$ cat src/rtl/my_nco_pkg.sv
// Shared types and constants for the NCO phase detector (CORDIC vectoring).
// Latency: n/a (package only).
// Backpressure: n/a (package only).
//
// Contents: FSM state type, atan(2^-k) table at 2^32 per turn for k=0..15,
// and a helper that rescales a table entry to any phase word width.
package my_nco_pkg;

  typedef enum logic [1:0] {
    IDLE   = 2'd0,
    PREROT = 2'd1,
    ITER   = 2'd2,
    DONE   = 2'd3
  } nco_state_t;

  localparam int ATAN_N = 16;

  // Fraction bits carried below the phase LSB inside the angle accumulator,
  // so that rounding of the table entries does not pile up over iterations.
  localparam int GUARD_W = 4;

  // atan(2^-k) / (2*pi) * 2^32, rounded.
  localparam logic [31:0] ATAN_TAB [ATAN_N] = '{
    32'h2000_0000, 32'h12E4_051E, 32'h09FB_385B, 32'h0511_11D4,
    32'h028B_0D43, 32'h0145_D7E1, 32'h00A2_F61E, 32'h0051_7C55,
    32'h0028_BE53, 32'h0014_5F2F, 32'h000A_2F98, 32'h0005_17CC,
    32'h0002_8BE6, 32'h0001_45F3, 32'h0000_A2FA, 32'h0000_517D
  };

  // Table entry k rescaled (with rounding) to a w-bit-per-turn angle word.
  function automatic logic [31:0] atan_lut(input logic [3:0] k, input int w);
    logic [32:0] t;
    if (w >= 32) return ATAN_TAB[k];
    t = {1'b0, ATAN_TAB[k]} + (33'd1 << (31 - w));
    return 32'(t >> (32 - w));
  endfunction

endpackage

$ cat src/rtl/my_nco_cordic_stage.sv
// One CORDIC vectoring micro-rotation, purely combinational.
// Latency: 0 cycles.
// Backpressure: none; the caller decides when to register the result.
//
// Ports: x_i/y_i signed vector, z_i accumulated angle, k_i iteration index;
//        x_o/y_o/z_o rotated vector and updated angle.
module my_nco_cordic_stage
  import my_nco_pkg::*;
#(
  parameter int xw = 16,
  parameter int zw = 20
) (
  input  logic signed [xw-1:0] x_i,
  input  logic signed [xw-1:0] y_i,
  input  logic        [zw-1:0] z_i,
  input  logic        [3:0]    k_i,
  output logic signed [xw-1:0] x_o,
  output logic signed [xw-1:0] y_o,
  output logic        [zw-1:0] z_o
);

  logic signed [xw-1:0] x_sh;
  logic signed [xw-1:0] y_sh;
  logic        [zw-1:0] ang;

  always_comb begin
    x_sh = x_i >>> k_i;
    y_sh = y_i >>> k_i;
    ang  = zw'(atan_lut(k_i, zw));
    // Rotate toward y=0; the angle accumulator wraps naturally at 2^zw.
    if (!y_i[xw-1]) begin
      x_o = x_i + y_sh;
      y_o = y_i - x_sh;
      z_o = z_i + ang;
    end else begin
      x_o = x_i - y_sh;
      y_o = y_i + x_sh;
      z_o = z_i - ang;
    end
  end

endmodule

$ cat src/rtl/my_nco_phase_det.sv
// Recovers phase (atan2) of a sin/cos sample pair and the phase step between samples.
// Latency: niter+2 enabled cycles from acceptance to out_valid; one sample per niter+3.
// Backpressure: in_ready high only in IDLE; no input buffering, in_valid ignored while busy.
//
// Ports: clk, reset_n (async, active-low), clken (global hold), in_valid/in_ready,
//        fsin_i/fcos_i (mpr-bit signed), phase_o/freq_o (aprp-bit, full word = one turn),
//        out_valid (result pulse), freq_valid (out_valid once a previous phase exists).
module my_nco_phase_det
  import my_nco_pkg::*;
#(
  parameter int mpr   = 14,
  parameter int aprp  = 16,
  parameter int niter = 14   // valid range 8..aprp-2
) (
  input  logic            clk,
  input  logic            reset_n,
  input  logic            clken,
  input  logic            in_valid,
  output logic            in_ready,
  input  logic [mpr-1:0]  fsin_i,
  input  logic [mpr-1:0]  fcos_i,
  output logic [aprp-1:0] phase_o,
  output logic [aprp-1:0] freq_o,
  output logic            out_valid,
  output logic            freq_valid
);

  localparam int XW = mpr + 2;
  localparam int GW = GUARD_W;
  localparam int ZW = aprp + GW;

  localparam logic [ZW-1:0] Z_HALF_TURN = ZW'(1) << (ZW - 1);
  localparam logic [ZW-1:0] Z_RND       = ZW'(1) << (GW - 1);
  localparam logic [3:0]    K_LAST      = 4'(niter - 1);

  nco_state_t state_q, state_d;
  logic [3:0]           k_q, k_d;
  logic signed [XW-1:0] x_q, x_d;
  logic signed [XW-1:0] y_q, y_d;
  logic [ZW-1:0]        z_q, z_d;
  logic                 zero_q, zero_d;
  logic [aprp-1:0]      phase_q, phase_d;
  logic [aprp-1:0]      freq_q, freq_d;
  logic [aprp-1:0]      prev_q, prev_d;
  logic                 have_prev_q, have_prev_d;
  logic                 out_valid_q, out_valid_d;
  logic                 freq_valid_q, freq_valid_d;

  logic signed [XW-1:0] x_nxt;
  logic signed [XW-1:0] y_nxt;
  logic [ZW-1:0]        z_nxt;
  logic [aprp-1:0]      phase_rnd;

  my_nco_cordic_stage #(
    .xw (XW),
    .zw (ZW)
  ) u_stage (
    .x_i (x_q),
    .y_i (y_q),
    .z_i (z_q),
    .k_i (k_q),
    .x_o (x_nxt),
    .y_o (y_nxt),
    .z_o (z_nxt)
  );

  // Drop the guard bits with round-to-nearest; wraps modulo one turn.
  assign phase_rnd = aprp'((z_q + Z_RND) >> GW);

  always_comb begin
    state_d      = state_q;
    k_d          = k_q;
    x_d          = x_q;
    y_d          = y_q;
    z_d          = z_q;
    zero_d       = zero_q;
    phase_d      = phase_q;
    freq_d       = freq_q;
    prev_d       = prev_q;
    have_prev_d  = have_prev_q;
    out_valid_d  = out_valid_q;
    freq_valid_d = freq_valid_q;

    if (clken) begin
      out_valid_d  = 1'b0;
      freq_valid_d = 1'b0;
      unique case (state_q)
        IDLE: begin
          if (in_valid) begin
            // Widen before any negation so the most negative input survives.
            x_d     = {{2{fcos_i[mpr-1]}}, fcos_i};
            y_d     = {{2{fsin_i[mpr-1]}}, fsin_i};
            // A (0,0) vector has no angle; report 0 instead of the CORDIC residue.
            zero_d  = (fcos_i == '0) && (fsin_i == '0);
            state_d = PREROT;
          end
        end
        PREROT: begin
          // Fold the left half-plane onto the right so the iterations converge.
          if (x_q[XW-1]) begin
            x_d = -x_q;
            y_d = -y_q;
            z_d = Z_HALF_TURN;
          end else begin
            z_d = '0;
          end
          k_d     = '0;
          state_d = ITER;
        end
        ITER: begin
          x_d = x_nxt;
          y_d = y_nxt;
          z_d = z_nxt;
          if (k_q == K_LAST) begin
            k_d     = '0;
            state_d = DONE;
          end else begin
            k_d = k_q + 4'd1;
          end
        end
        DONE: begin
          phase_d      = zero_q ? '0 : phase_rnd;
          freq_d       = phase_d - prev_q;
          prev_d       = phase_d;
          out_valid_d  = 1'b1;
          freq_valid_d = have_prev_q;
          have_prev_d  = 1'b1;
          state_d      = IDLE;
        end
        default: state_d = IDLE;
      endcase
    end
  end

  always_ff @(posedge clk or negedge reset_n) begin
    if (!reset_n) begin
      state_q      <= IDLE;
      k_q          <= '0;
      x_q          <= '0;
      y_q          <= '0;
      z_q          <= '0;
      zero_q       <= 1'b0;
      phase_q      <= '0;
      freq_q       <= '0;
      prev_q       <= '0;
      have_prev_q  <= 1'b0;
      out_valid_q  <= 1'b0;
      freq_valid_q <= 1'b0;
    end else begin
      state_q      <= state_d;
      k_q          <= k_d;
      x_q          <= x_d;
      y_q          <= y_d;
      z_q          <= z_d;
      zero_q       <= zero_d;
      phase_q      <= phase_d;
      freq_q       <= freq_d;
      prev_q       <= prev_d;
      have_prev_q  <= have_prev_d;
      out_valid_q  <= out_valid_d;
      freq_valid_q <= freq_valid_d;
    end
  end

  assign in_ready   = (state_q == IDLE);
  assign phase_o    = phase_q;
  assign freq_o     = freq_q;
  assign out_valid  = out_valid_q;
  assign freq_valid = freq_valid_q;

endmodule

$ cat config.mk
export PLATFORM = asap7
export DESIGN_NAME = my_nco_phase_det
export DESIGN_NICKNAME = d
export VERILOG_FILES = /design/src/rtl/my_nco_pkg.sv /design/src/rtl/my_nco_cordic_stage.sv /design/src/rtl/my_nco_phase_det.sv
export SDC_FILE = /design/constraint.sdc
export NUM_CORES = 1
export LEC_CHECK = 0
export BUFFER_PORTS_ARGS = -buffer_cell BUFx3_ASAP7_75t_R
export CAP_MARGIN = 0
export CORE_MARGIN = 1.2
export CORE_UTILIZATION = 60
export CORNER = TC
export DETAILED_ROUTE_END_ITERATION = 7
export PLACE_DENSITY = 0.85
export SKIP_CTS_REPAIR_TIMING = 1
export SLEW_MARGIN = 20
export SYNTH_ARGS = -nofsm -noshare
export SYNTH_HDL_FRONTEND = slang
export SYNTH_HIERARCHICAL = 1
export SYNTH_MINIMUM_KEEP_SIZE = 0
export SYNTH_SLANG_ARGS = --single-unit
$ cat constraint.sdc
# times in ps, capacitances in fF
create_clock -name clk -period 2230 [get_ports clk]
set_clock_uncertainty 15 [all_clocks]
set_input_delay 0 -clock clk [delete_from_list [all_inputs] [get_ports clk]]
set_output_delay 0 -clock clk [all_outputs]
set_load 2 [all_outputs]
; Word level (Yosys, flattened, before mapping)
; Memories as Yosys holds them, arrays and structs flattened.
; Index checks and enable logic that the tools add are counted.
[op_classes]
addsub = 12
order_cmp = 1
eq_ne = 7
shift = 2
muxes = 21
bitwise_logic = 1
n_reduce_logical = 12
[ops]
columns = cell, n
row1 = $mux 16, 7
row2 = $pmux 16 s3, 2
row3 = $mux 32, 2
row4 = $sub 16x16->16, 3
row5 = $mux 20, 2
row6 = $pmux 20 s2, 1
row7 = $add 16x16->16, 2
row8 = $add 32x12->32 const B, 1
row9 = $neg 16->16, 2
row10 = $sshr 16x4->16, 2
row11 = $logic_not 14->1, 2
row12 = $add 20x20->20, 1
row13 = $add 20x4->20 const B, 1
row14 = $sub 20x20->20, 1
row15 = $reduce_and 3->1, 3
row16 = $pmux 2 s4, 1
row17 = $pmux 4 s2, 1
row18 = $ne 2x2->1 const B, 3
row19 = $ge 5x5->1 const B, 1
row20 = $not 4->5, 1
row21 = $add 4x1->4 const B, 1
row22 = $eq 2x2->1 const B, 2
row23 = $eq 4x4->1 const B, 1
row24 = $mux 2, 2
row25 = 9 further kinds, 11
[totals]
register_bits = 94
rom_bits = 512
inputBits = 32
out_inout_bits = 35
word_cells = 69
memories = 1
[memory_table]
columns = memory, depth, width, read_ports, rd_ports_with_merged_regs, write_ports, line
row1 = (no name shown), 16, 32, 1, 0, 0, my_nco_pkg.sv:34  ; t = {1'b0, ATAN_TAB[k]} + (33'd1 << (31 - w));

; Depth between registers and ports, before layout
; Gate-level depths: netlist (run 1).
[logic_depth]
ltp_word = 8
depth_mapped = 27
depth_no_buf = 23

; By module
; Netlist (run 1), hierarchy kept.
[modules_own_cells]
columns = mod, instances, cells_each, area_each_um2, seq_area_each_um2
row1 = my_nco_phase_det, 1, 796, 103.416, 35.634
row2 = my_nco_cordic_stage, 1, 920, 103.139, 0.000

; Worst setup path after synthesis (run 1)
; OpenSTA, ideal clock, no wires.
[synth_timing]
kind = register -> register
start = register y_q[15]
end = register z_q[19]
setup_ps = 8.4
arrival_time_ps = 899.5
required_time_ps = 2206.6
slack_ps = 1307.1
stages_incl_launch_ff = 28
path_buffers = 6
period_less_slack_ps = 922.9
path_cell_list = DFFASRHQNx1 INVx1 BUFx2 BUFx2 BUFx2 BUFx2 BUFx2 BUFx2 AND3x1 AO21x1 AO221x1 FAx1 FAx1 INVx1 MAJx2 OA31x2 MAJx2 AO221x1 OA211x2 AO221x1 AO221x1 MAJx2 MAJx2 OA22x2 XNOR2x1 OR3x1 OA21x2 OA21x2
[synth_lines]
columns = element, line
row1 = start: declaration, my_nco_phase_det.sv:39  ; logic signed [XW-1:0] y_q, y_d;
row2 = start signal: assignment, my_nco_phase_det.sv:153  ; y_q <= y_d;
row3 = end signal: assignment, my_nco_phase_det.sv:154  ; z_q <= z_d;
row4 = end: declaration, my_nco_phase_det.sv:40  ; logic [ZW-1:0] z_q, z_d;

; Final worst setup path (run 1)
[layout_timing]
start = register k_q[0]
end = register z_q[19]
[layout_between]
elab_chain_len = 8
word_cells_on_any_way = 9
cone_classes = add/sub (3) / mux (4) / bitwise (1) / memory (1)
[layout_rtl]
columns = element, line
row1 = start: declaration, my_nco_phase_det.sv:37  ; logic [3:0] k_q, k_d;
row2 = start signal: assignment, my_nco_phase_det.sv:151  ; k_q <= k_d;
row3 = $not 4->5 (implied by the code) (*), my_nco_pkg.sv:34
row4 = $mem_v2 16x32 (*), --
row5 = $mux 32 (implied by the code) (*) (2 in a row), my_nco_pkg.sv:34
row6 = $add 32x12->32 (*), my_nco_pkg.sv:34
row7 = $add 20x20->20 or $sub 20x20->20 (tied branches), "my_nco_cordic_stage.sv:34, my_nco_cordic_stage.sv:38"
row8 = $mux 20 (*), my_nco_cordic_stage.sv:31  ; if (!y_i[xw-1]) begin
row9 = named net z_nxt[19], my_nco_phase_det.sv:51  ; logic [ZW-1:0] z_nxt;
row10 = $pmux 20 s2 (*), my_nco_phase_det.sv:87  ; unique case (state_q)
; The timed path passes the listed nets; every way through them passes the cells marked *. The select of a mux whose other input is x is not followed.
; A chain may end at the register's enable or synchronous reset.

==> impl_metrics.json, run 1 <==
{
  "slowest_stage": "INVx1",
  "cts.htree.levels": 3,
  "gp_congestion": 0.617,
  "syn_area_per_cell_sq_um": 0.120,
  "fin_setup_tns_ps": 0,
  "cts_sinks": 94,
  "yosys_warnings": 33,
  "track_usage_pct": 12.2,
  "fin_crit_sh_pct": 45.9,
  "synthTopCellsByArea": "DFFASRHQNx1 17%, XNOR2x2 8.0%, AO21x1 6.9%, AND2x2 5.4%, OA211x2 5.0%",
  "dieArea_sq_um": 439,
  "hold_violations": 0,
  "crit_path_end_kind": "flip-flop",
  "rsz0062_at_grt": "false",
  "worst_pin_slew_ps": 252,
  "first_pass_iters": 4,
  "synth_ff_type": "DFFASRHQNx1",
  "io_pins": 67,
  "r2r-end": "z_q[19]",
  "run_status": "finished clean",
  "drc": 0,
  "avgRoutedWirePerCell_um": 2.33,
  "synth-seq-cells": 94,
  "startpoint": "k_q[0]",
  "grt_max_degree": 84,
  "fin_ws_ps": 1207,
  "nNetsFinal": 1915,
  "final_max_slew_viol_count": 0,
  "rr_worst_depth": 23,
  "start_util_pct": 60.9,
  "path_max_fanout": 62,
  "dpl.hpwl_um": 3460,
  "drive_gt1_share_pct": 40.8,
  "timing.rr.start": "k_q[0]",
  "postSynthCellCount": 1716,
  "n_antenna_cell": 0,
  "yosysTopAreaCell": "DFFASRHQNx1",
  "syn_to_final_growth_pct": 6.90,
  "die-width_um": 21.0,
  "cts_buffers": 9,
  "io_buffers": 66,
  "dp_slack_ps": 1230,
  "finalSetupViolations": 0,
  "clkLatencyLatePin_ps": 70,
  "cts_root_buf": "BUFx4",
  "min_period_ps": 1023,
  "syn_area_sq_um": 207,
  "relSlewSlack_pct": 21.2,
  "netlist-cell-type-count": 55,
  "die_y_um": 21.0,
  "arrival_ps": 1075,
  "overflow": 0,
  "max_freq_mhz": 977,
  "crit_chain": "INVx2 > INVx1 > BUFx3 > OA21x2 > AO221x1 > NOR2x1 > FAx1 > FAx1 > INVx1 > MAJx2 > OA31x2 > MAJx2 > AO221x1 > OA211x2 > AO221x1 > AO221x1 > MAJx2 > MAJx2 > OA22x2 > XNOR2x1 > OR3x1 > OA21x2 > OA21x2",
  "wl_um": 4710,
  "worstSetupPathType": "reg -> reg",
  "hp-class": "in -> async",
  "drt_iter0_markers": 514,
  "cts_tree": "done",
  "r2r_slack_ps": 1207,
  "dr_total_vias": 17500,
  "clk_pin_slew_ps": 34,
  "critPathRequiredTime_ps": 2281,
  "async_flop_share_pct": 100,
  "cp-endpoint": "z_q[19]",
  "grt_pass1_vias": 14700,
  "yosys.area.top_type_share_pct": 17.3,
  "drt.antenna.violating_nets": 0,
  "maxCapViolCount": 0,
  "core_sq_um": 339,
  "cts_buffer_depth": 2,
  "ys_seq_area_share_pct": 17.3,
  "startpoint_type": "flip-flop",
  "grt_pass1_wl_um": 7150,
  "row_count": 68,
  "vias_per_cell": 8.66,
  "slowest_delay_ps": 123
}
-- worst max-delay path: cells and delay by family, from the launching register on --
family	cells	cell delay, ps
adders and majority gates	6	214
DFF	1	82
buffers and inverters	4	311
and+or+nand+nor	2	47
AOI/OAI and AO/OA	10	303
xor gates and xnor gates	1	20
-- metal layers --
layer  vias to the layer above  track usage, %  wire (um)  share of wire (%)
M3                        1504            24.6       2320                 49
M4                          99            2.51        706                 15
M5                           2            1.60         69                1.5
M2                        9440            30.2       1610                 34
M6                           0               0          0                  0
M7                           -               0          0                  0
M1                        6421               -          -                  -
-- logic make-up (layout without fill, tap and decap cells) --
| group | after synthesis | count (layout) | synth area share, % |
|---|---|---|---|
| compound gates | 569 | 569 | 33.9 |
| flops | 94 | 94 | 17.3 |
| fa+ha+maj | 48 | 48 | 3.26 |
| simple gates | 582 | 582 | 26.8 |
| other cells | 1 | 94 | 0.0212 |
| buf+inv | 288 | 361 | 8.31 |
| xor+xnor | 134 | 134 | 10.5 |
-- synth_stat cells (24+ instances only) --
cell type    number
AND2x2          127
AND3x1           81
AND4x1           29
AO21x1          164
AO221x1          34
AO22x1           26
AO32x1           27
AOI211x1         24
BUFx2            93
DFFASRHQNx1      94
INVx1           168
MAJx2            42
NAND2x1          96
NOR2x1           50
OA211x2          88
OA21x2           73
OAI21x1          32
OR2x2            37
OR3x1            78
OR4x1            29
XNOR2x2         103
XOR2x2           24
-- layout make-up --
class | instances | area (sq um)
clock buffers | 10 | 1.09
clock inverters | 6 | 0.846
fillers | 1685 | 118
inverters | 169 | 7.49
multi-input cells | 1333 | 154
flip-flops and latches | 94 | 35.6
well taps | 136 | 3.97
tie cells | 94 | 4.11
repair buffers | 176 | 14.0
-- flip-flops by register name, summed over array words and instances (netlist names) --
signal       count
prev_q          16
x_q             16
freq_o          16
have_prev_q      1
k_q              4
z_q             20
out_valid        1
state_q          2
freq_valid       1
zero_q           1
y_q             16
-- per-stage QoR --
stage | utilization [%] | std cells | hold slack, ps | area [sq um]
4_1_cts | 63.0 | 1919 | -68.9 | 214
2_1_floorplan | - | 1809 | -36.2 | 211
3_5_place_dp | 62.4 | 1903 | 12.0 | 212
6_report | 65.1 | 2018 | 3.73 | 221
3_3_place_gp | 62.4 | 1903 | 11.9 | 212
5_1_grt | 65.1 | 2018 | 2.11 | 221
-- how the worst min path moves through the flow --
stage	startpoint	to	depth (start not counted)
after floorplan	reset_n	freq_o[0]	0
after global placement	reset_n	freq_o[0]	1
after detailed placement	reset_n	freq_o[0]	1
after CTS	reset_n	freq_o[0]	1
after global routing	fcos_i[2]	x_q[2]	6
final	reset_n	freq_o[5]	5
-- placed cells by master (no fill, tap or decap), types with 24 or more instances in the layout --
cell type      n
AND2x2       127
NAND2x1       96
NOR2x1        50
OR2x2         37
AO32x1        27
AO221x1       34
BUFx3         77
AO21x1       164
AO22x1        26
AOI211x1      24
OA21x2        73
BUFx2         99
MAJx2         42
AND3x1        81
OAI21x1       32
XOR2x2        24
DFFASRHQNx1   94
AND4x1        29
TIEHIx1       94
OR4x1         29
OR3x1         78
XNOR2x2      103
INVx1        163
OA211x2       88
Power of run 1 is not shown: default switching activity piles up to over one toggle a cycle in this logic, so the estimate is an artifact.
==> run 2, diff against run 1 <==
==> constraint.sdc (replaced) <==
# times in ps, capacitances in fF
create_clock -name clk -period 960 [get_ports clk]
set_clock_uncertainty 15 [all_clocks]
set_input_delay 0 -clock clk [delete_from_list [all_inputs] [get_ports clk]]
set_output_delay 0 -clock clk [all_outputs]
set_load 2 [all_outputs]
==> run 2 against run 1 <==
Largest cell class unchanged. The run now ends with hold timing unresolved. Register-to-register slack lost 1100 ps. Final area is 0.30% higher. Critical path depth fell by 3. Count of clock-buffer cells in the layout did not move. Cell count is 0.20% higher. Critical path type unchanged. Global-route usage grew 0.21 points.
==> impl_metrics.json, run 2 (synthesized netlist as in run 1, its figures left out) <==
{
  "run_status": "complete, but fails checks",
  "violations": "hold timing",
  "final_max_slew_viol_count": 0,
  "drive_gt1_share_pct": 40.9,
  "m2_length_um": 1540,
  "grt_pass1_wl_um": 7220,
  "wl_um": 4760,
  "fin_util_pct": 65.3,
  "drt_iter0_markers": 510,
  "path_max_fanout": 31,
  "largest_reg_flops": 20,
  "worst_pin_slew_ps": 232,
  "drc": 0,
  "clk_pin_slew_ps": 32,
  "hp-class": "in -> async",
  "crit_path_end_kind": "flip-flop",
  "mostFrequentLayoutCells": "164 x AO21x1, 163 x INVx1, 127 x AND2x2",
  "cts_buffers": 9,
  "avgRoutedWirePerCell_um": 2.36,
  "drt.antenna.violating_nets": 0,
  "r2r-end": "x_q[12]",
  "rr_worst_depth": 20,
  "multi_input_area_sq_um": 154,
  "io_pins": 67,
  "maxCapViolCount": 0,
  "die-width_um": 21.0,
  "startpoint": "k_q[0]",
  "hold_slack_ps": -0.742,
  "dr_wl_m3_um": 2340,
  "finalSetupViolations": 0,
  "overflow": 0,
  "max_freq_mhz": 1140,
  "worstSetupPathType": "reg -> reg",
  "n_antenna_cell": 0,
  "regMostFlops": "z_q",
  "layout_commonest_cell": "AO21x1",
  "first_pass_iters": 5,
  "hold_violations": 5,
  "crit_chain": "INVx2 > INVx1 > BUFx6f > OA211x2 > OR3x1 > AO32x1 > AND5x2 > AND4x1 > AO21x1 > AO221x2 > XNOR2x1 > AND2x2 > AOI22x1 > AO211x2 > AND4x2 > AND2x2 > AO21x1 > AO221x1 > BUFx2 > AO22x1",
  "vias_per_cell": 8.65,
  "rsz0062_at_grt": "false",
  "slowest_stage": "DFFASRHQNx1",
  "arrival_ps": 915,
  "core_sq_um": 339,
  "dieArea_sq_um": 439,
  "fillers": 1642,
  "dpl.hpwl_um": 3510,
  "gp_congestion": 0.604,
  "relSlewSlack_pct": 27.6,
  "cts_root_buf": "BUFx4",
  "nNetsFinal": 1920,
  "clkLatencyLatePin_ps": 73,
  "critPathRequiredTime_ps": 997,
  "io_buffers": 66,
  "cts_tree": "done",
  "r2r_slack_ps": 81,
  "syn_to_final_growth_pct": 7.23,
  "fin_setup_tns_ps": 0,
  "row_count": 68,
  "dr_total_vias": 17500,
  "slowest_delay_ps": 83,
  "die_y_um": 21.0,
  "route.m4.wl_um": 788,
  "track_usage_pct": 12.4,
  "cts_sinks": 94,
  "timing.rr.start": "k_q[0]",
  "grt_pass1_vias": 14600,
  "startpoint_type": "flip-flop",
  "regArea_sq_um": 35.6,
  "grt_max_degree": 83,
  "cts.htree.levels": 3,
  "start_util_pct": 60.9,
  "fin_crit_sh_pct": 91.5,
  "min_period_ps": 879,
  "cts_buffer_depth": 2
}
run 2: how the worst max path moves through the flow:
stage	end
4_1_cts	z_q[19]
2_1_floorplan	z_q[19]
6_report	x_q[12]
3_5_place_dp	z_q[19]
3_3_place_gp	z_q[19]
5_1_grt	x_q[12]
run 2: layout make-up:
cell class / instances / area share (%)
multi-input cells: 1333 / 69.4
flip-flops and latches: 94 / 16.1
repair buffers: 181 / 6.56
inverters: 169 / 3.38
tie cells: 94 / 1.86
well taps: 136 / 1.79
clock buffers: 10 / 0.507
clock inverters: 5 / 0.408
run 2: routing by layer:
metal	global-route usage [%]	up-vias	share of wire [%]
M1	-	6430	-
M2	30.8	9317	32
M3	24.8	1618	49
M4	2.40	127	17
M5	1.90	4	1.9
M6	0	0	0.063
M7	0	-	0
run 2: critical path: cells and delay by family, from the launching register on:
family                    cells  cell delay (ps)
DFF                           1               83
and+or+nand+nor               6              195
AOI/OAI and AO/OA             9              326
buffers and inverters         4              204
xor gates and xnor gates      1               29
run 2: stage by stage:
| step | hold WS, ps | cells | worst slack [ps] | instance area, sq um |
|---|---|---|---|---|
| 3_3_place_gp | 3.97 | 1906 | 119 | 212 |
| 4_1_cts | -75.7 | 1921 | 102 | 214 |
| 3_5_place_dp | 5.78 | 1906 | 107 | 212 |
| 2_1_floorplan | -36.2 | 1809 | 37.1 | 211 |
| 5_1_grt | 1.47 | 2022 | 57.4 | 221 |
| 6_report | -0.742 | 2022 | 81.4 | 221 |
Power of run 2 is left out for the same reason.
==> run 3, diff against run 2 <==
--- a/config.mk
+++ b/config.mk
@@ -5,6 +5,7 @@
 export SDC_FILE = /design/constraint.sdc
 export NUM_CORES = 1
 export LEC_CHECK = 0
+export ABC_AREA = 1
 export BUFFER_PORTS_ARGS = -buffer_cell BUFx3_ASAP7_75t_R
 export CAP_MARGIN = 0
 export CORE_MARGIN = 1.2
==> run 3 against run 2 <==
The flow still finishes with violations (hold timing). Core utilization rose by 0.59 points. Global-route usage shrank 0.17 points. Count of clock-buffer cells in the layout unchanged. Wire length rose by 7.1%. Via count grew 2.1%. Non-clock buffer count increased by 28. Final area grew 10%. First-iteration DRC count is 12% lower. Sequential cell count unchanged. Setup slack gained 110 ps.
==> impl_metrics.json, run 3 <==
{
  "cp_common_cell": "AOI21x1",
  "syn_area_sq_um": 225,
  "final_cells": 2359,
  "netlist-cell-type-count": 48,
  "fin_crit_sh_pct": 79.7,
  "critPathTopFamily": "simple AND/OR/NAND/NOR gates",
  "layout_commonest_cell": "INVx1",
  "min_period_ps": 766,
  "final_max_slew_viol_count": 0,
  "synthTopCellsByArea": "DFFASRHQNx1 16%, AOI21x1 10%, NAND2x1 9.3%, OAI21x1 9.2%, NOR2x1 9.0%",
  "regArea_sq_um": 35.6,
  "critPathRequiredTime_ps": 1000,
  "cts_sinks": 94,
  "crit_chain": "INVx2 > INVx5 > AOI21x1 > OAI21x1 > AOI21x1 > NOR2x2 > NAND2x2 > OAI21x1 > NAND3x2 > NAND2x1 > INVx1 > OAI21x1 > NAND2x1 > NOR2x1 > AOI21x1 > NOR2x1 > NOR2x1 > NAND3x1 > NAND2x2 > AOI221x1 > BUFx2 > AOI21x1 > BUFx2",
  "arrival_ps": 806,
  "wl_um": 5100,
  "grt_pass1_vias": 15900,
  "start_util_pct": 60.8,
  "cts_root_buf": "BUFx4",
  "fillers": 1788,
  "grt_pass1_wl_um": 7730,
  "vias_per_cell": 7.57,
  "avgRoutedWirePerCell_um": 2.16,
  "row_count": 71,
  "startpoint_type": "flip-flop",
  "largest_reg_flops": 20,
  "n_antenna_cell": 0,
  "regMostFlops": "z_q",
  "crit_path_end_kind": "flip-flop",
  "maxCapViolCount": 0,
  "async_flop_share_pct": 100,
  "dr_total_vias": 17900,
  "track_usage_pct": 12.2,
  "ys_seq_area_share_pct": 15.9,
  "path_max_fanout": 43,
  "syn_area_per_cell_sq_um": 0.114,
  "hold_violations": 5,
  "slowest_delay_ps": 78,
  "max_freq_mhz": 1310,
  "drt_iter0_markers": 450,
  "hp-class": "in -> async",
  "die_y_um": 21.7,
  "synth_commonest_cells": "287 x INVx1, 239 x NAND2x1, 230 x NOR2x1",
  "synth_most_common_cell": "INVx1",
  "path_buf_inv": 5,
  "clkLatencyLatePin_ps": 71,
  "postSynthCellCount": 1977,
  "clk_pin_slew_ps": 35,
  "relSlewSlack_pct": 21.2,
  "yosysTopAreaCell": "DFFASRHQNx1",
  "io_buffers": 66,
  "grt_max_degree": 51,
  "finalSetupViolations": 0,
  "drt.antenna.violating_nets": 0,
  "fin_setup_tns_ps": 0,
  "io_pins": 67,
  "cts_buffer_depth": 2,
  "cts_buffers": 9,
  "yosys.area.top_type_share_pct": 15.9,
  "drive_gt1_share_pct": 25.3,
  "cts.htree.levels": 3,
  "cts_tree": "done",
  "first_pass_iters": 4,
  "synth_ff_type": "DFFASRHQNx1",
  "synth-seq-cells": 94,
  "nNetsFinal": 2250,
  "mostFrequentLayoutCells": "281 x INVx1, 239 x NAND2x1, 230 x NOR2x1",
  "core_sq_um": 370,
  "final_area_sq_um": 244,
  "hold_slack_ps": -0.552,
  "worst_pin_slew_ps": 252,
  "die-width_um": 21.7,
  "worstSetupPathType": "reg -> reg",
  "dieArea_sq_um": 473,
  "syn_to_final_growth_pct": 8.46,
  "drc": 0,
  "violations": "hold timing",
  "gp_congestion": 0.610,
  "slowest_stage": "DFFASRHQNx1",
  "dpl.hpwl_um": 3950,
  "multi_input_area_sq_um": 167,
  "yosys_warnings": 33,
  "rsz0062_at_grt": "false",
  "place_inst": 2210,
  "run_status": "complete, but fails checks",
  "overflow": 0,
  "placed_cell_area_sq_um": 231
}
run 3: cell types whose count changed after synthesis, sizes merged, moves of 47 or more:
cell | before | now
AND3 | 85 | 35
AO21 | 165 | 118
AOI21 | 20 | 193
INV | 169 | 311
NAND2 | 96 | 273
NOR2 | 51 | 264
OA211 | 88 | 2
OAI21 | 32 | 178
OR3 | 78 | 29
XNOR2 | 110 | 17
XOR2 | 24 | 86
run 3: final cells by class:
cell class / count / share of cell area [%]
Clock buffer: 10 / 0.461
Clock inverter: 6 / 0.545
Inverter: 311 / 5.85
Multi-Input combinational cell: 1493 / 68.4
Sequential cell: 94 / 14.6
Tap cell: 142 / 1.70
Tie cell: 94 / 1.69
Timing Repair Buffer: 209 / 6.73
run 3: cell families (layout without fill, tap and decap cells):
| logic type | Yosys count | in the layout | share of synthesized area, % |
|---|---|---|---|
| flip-flops | 94 | 94 | 15.9 |
| other | 1 | 94 | 0.0195 |
| AO/OA/AOI/OAI | 602 | 602 | 30.9 |
| adder cells (fa/ha/maj) | 12 | 12 | 0.896 |
| AND/OR/NAND/NOR | 776 | 776 | 35.0 |
| XOR/XNOR | 103 | 103 | 7.40 |
| buffers and inverters | 389 | 536 | 9.94 |
run 3: worst min-delay path: stages:
cell and delay, ps:
BUFx2 13, BUFx2 15, BUFx2 16, BUFx3 17, BUFx3 66
run 3: final timing paths:
kind,from,endpoint,slack (ps),cells after the start
max,k_q[1],x_q[15],194,23
min,reset_n,freq_o[9],-0.6,5
max reg2reg,k_q[1],x_q[15],194,23
min reg2reg,freq_o[9],freq_o[9],41,1
max in group asynchronous,reset_n,x_q[0],863,5
min in group clk,fsin_i[2],y_q[2],3,7
run 3: metrics by stage:
stage	utilization [%]	setup WS [ps]
floorplan	-	364
global placement	62.6	247
detailed placement	62.6	229
CTS	63.3	232
global route	65.9	165
finish	65.9	194
run 3: per-layer routing:
metal	part of all wire (%)	track usage, %	wire length, um
M7	0.47	0.248	24
M2	30	25.3	1530
M6	0.14	0.0131	7
M5	2.8	3.02	142
M4	9.9	1.58	503
M3	57	28.3	2890
Power of run 3 is left out for the same reason.
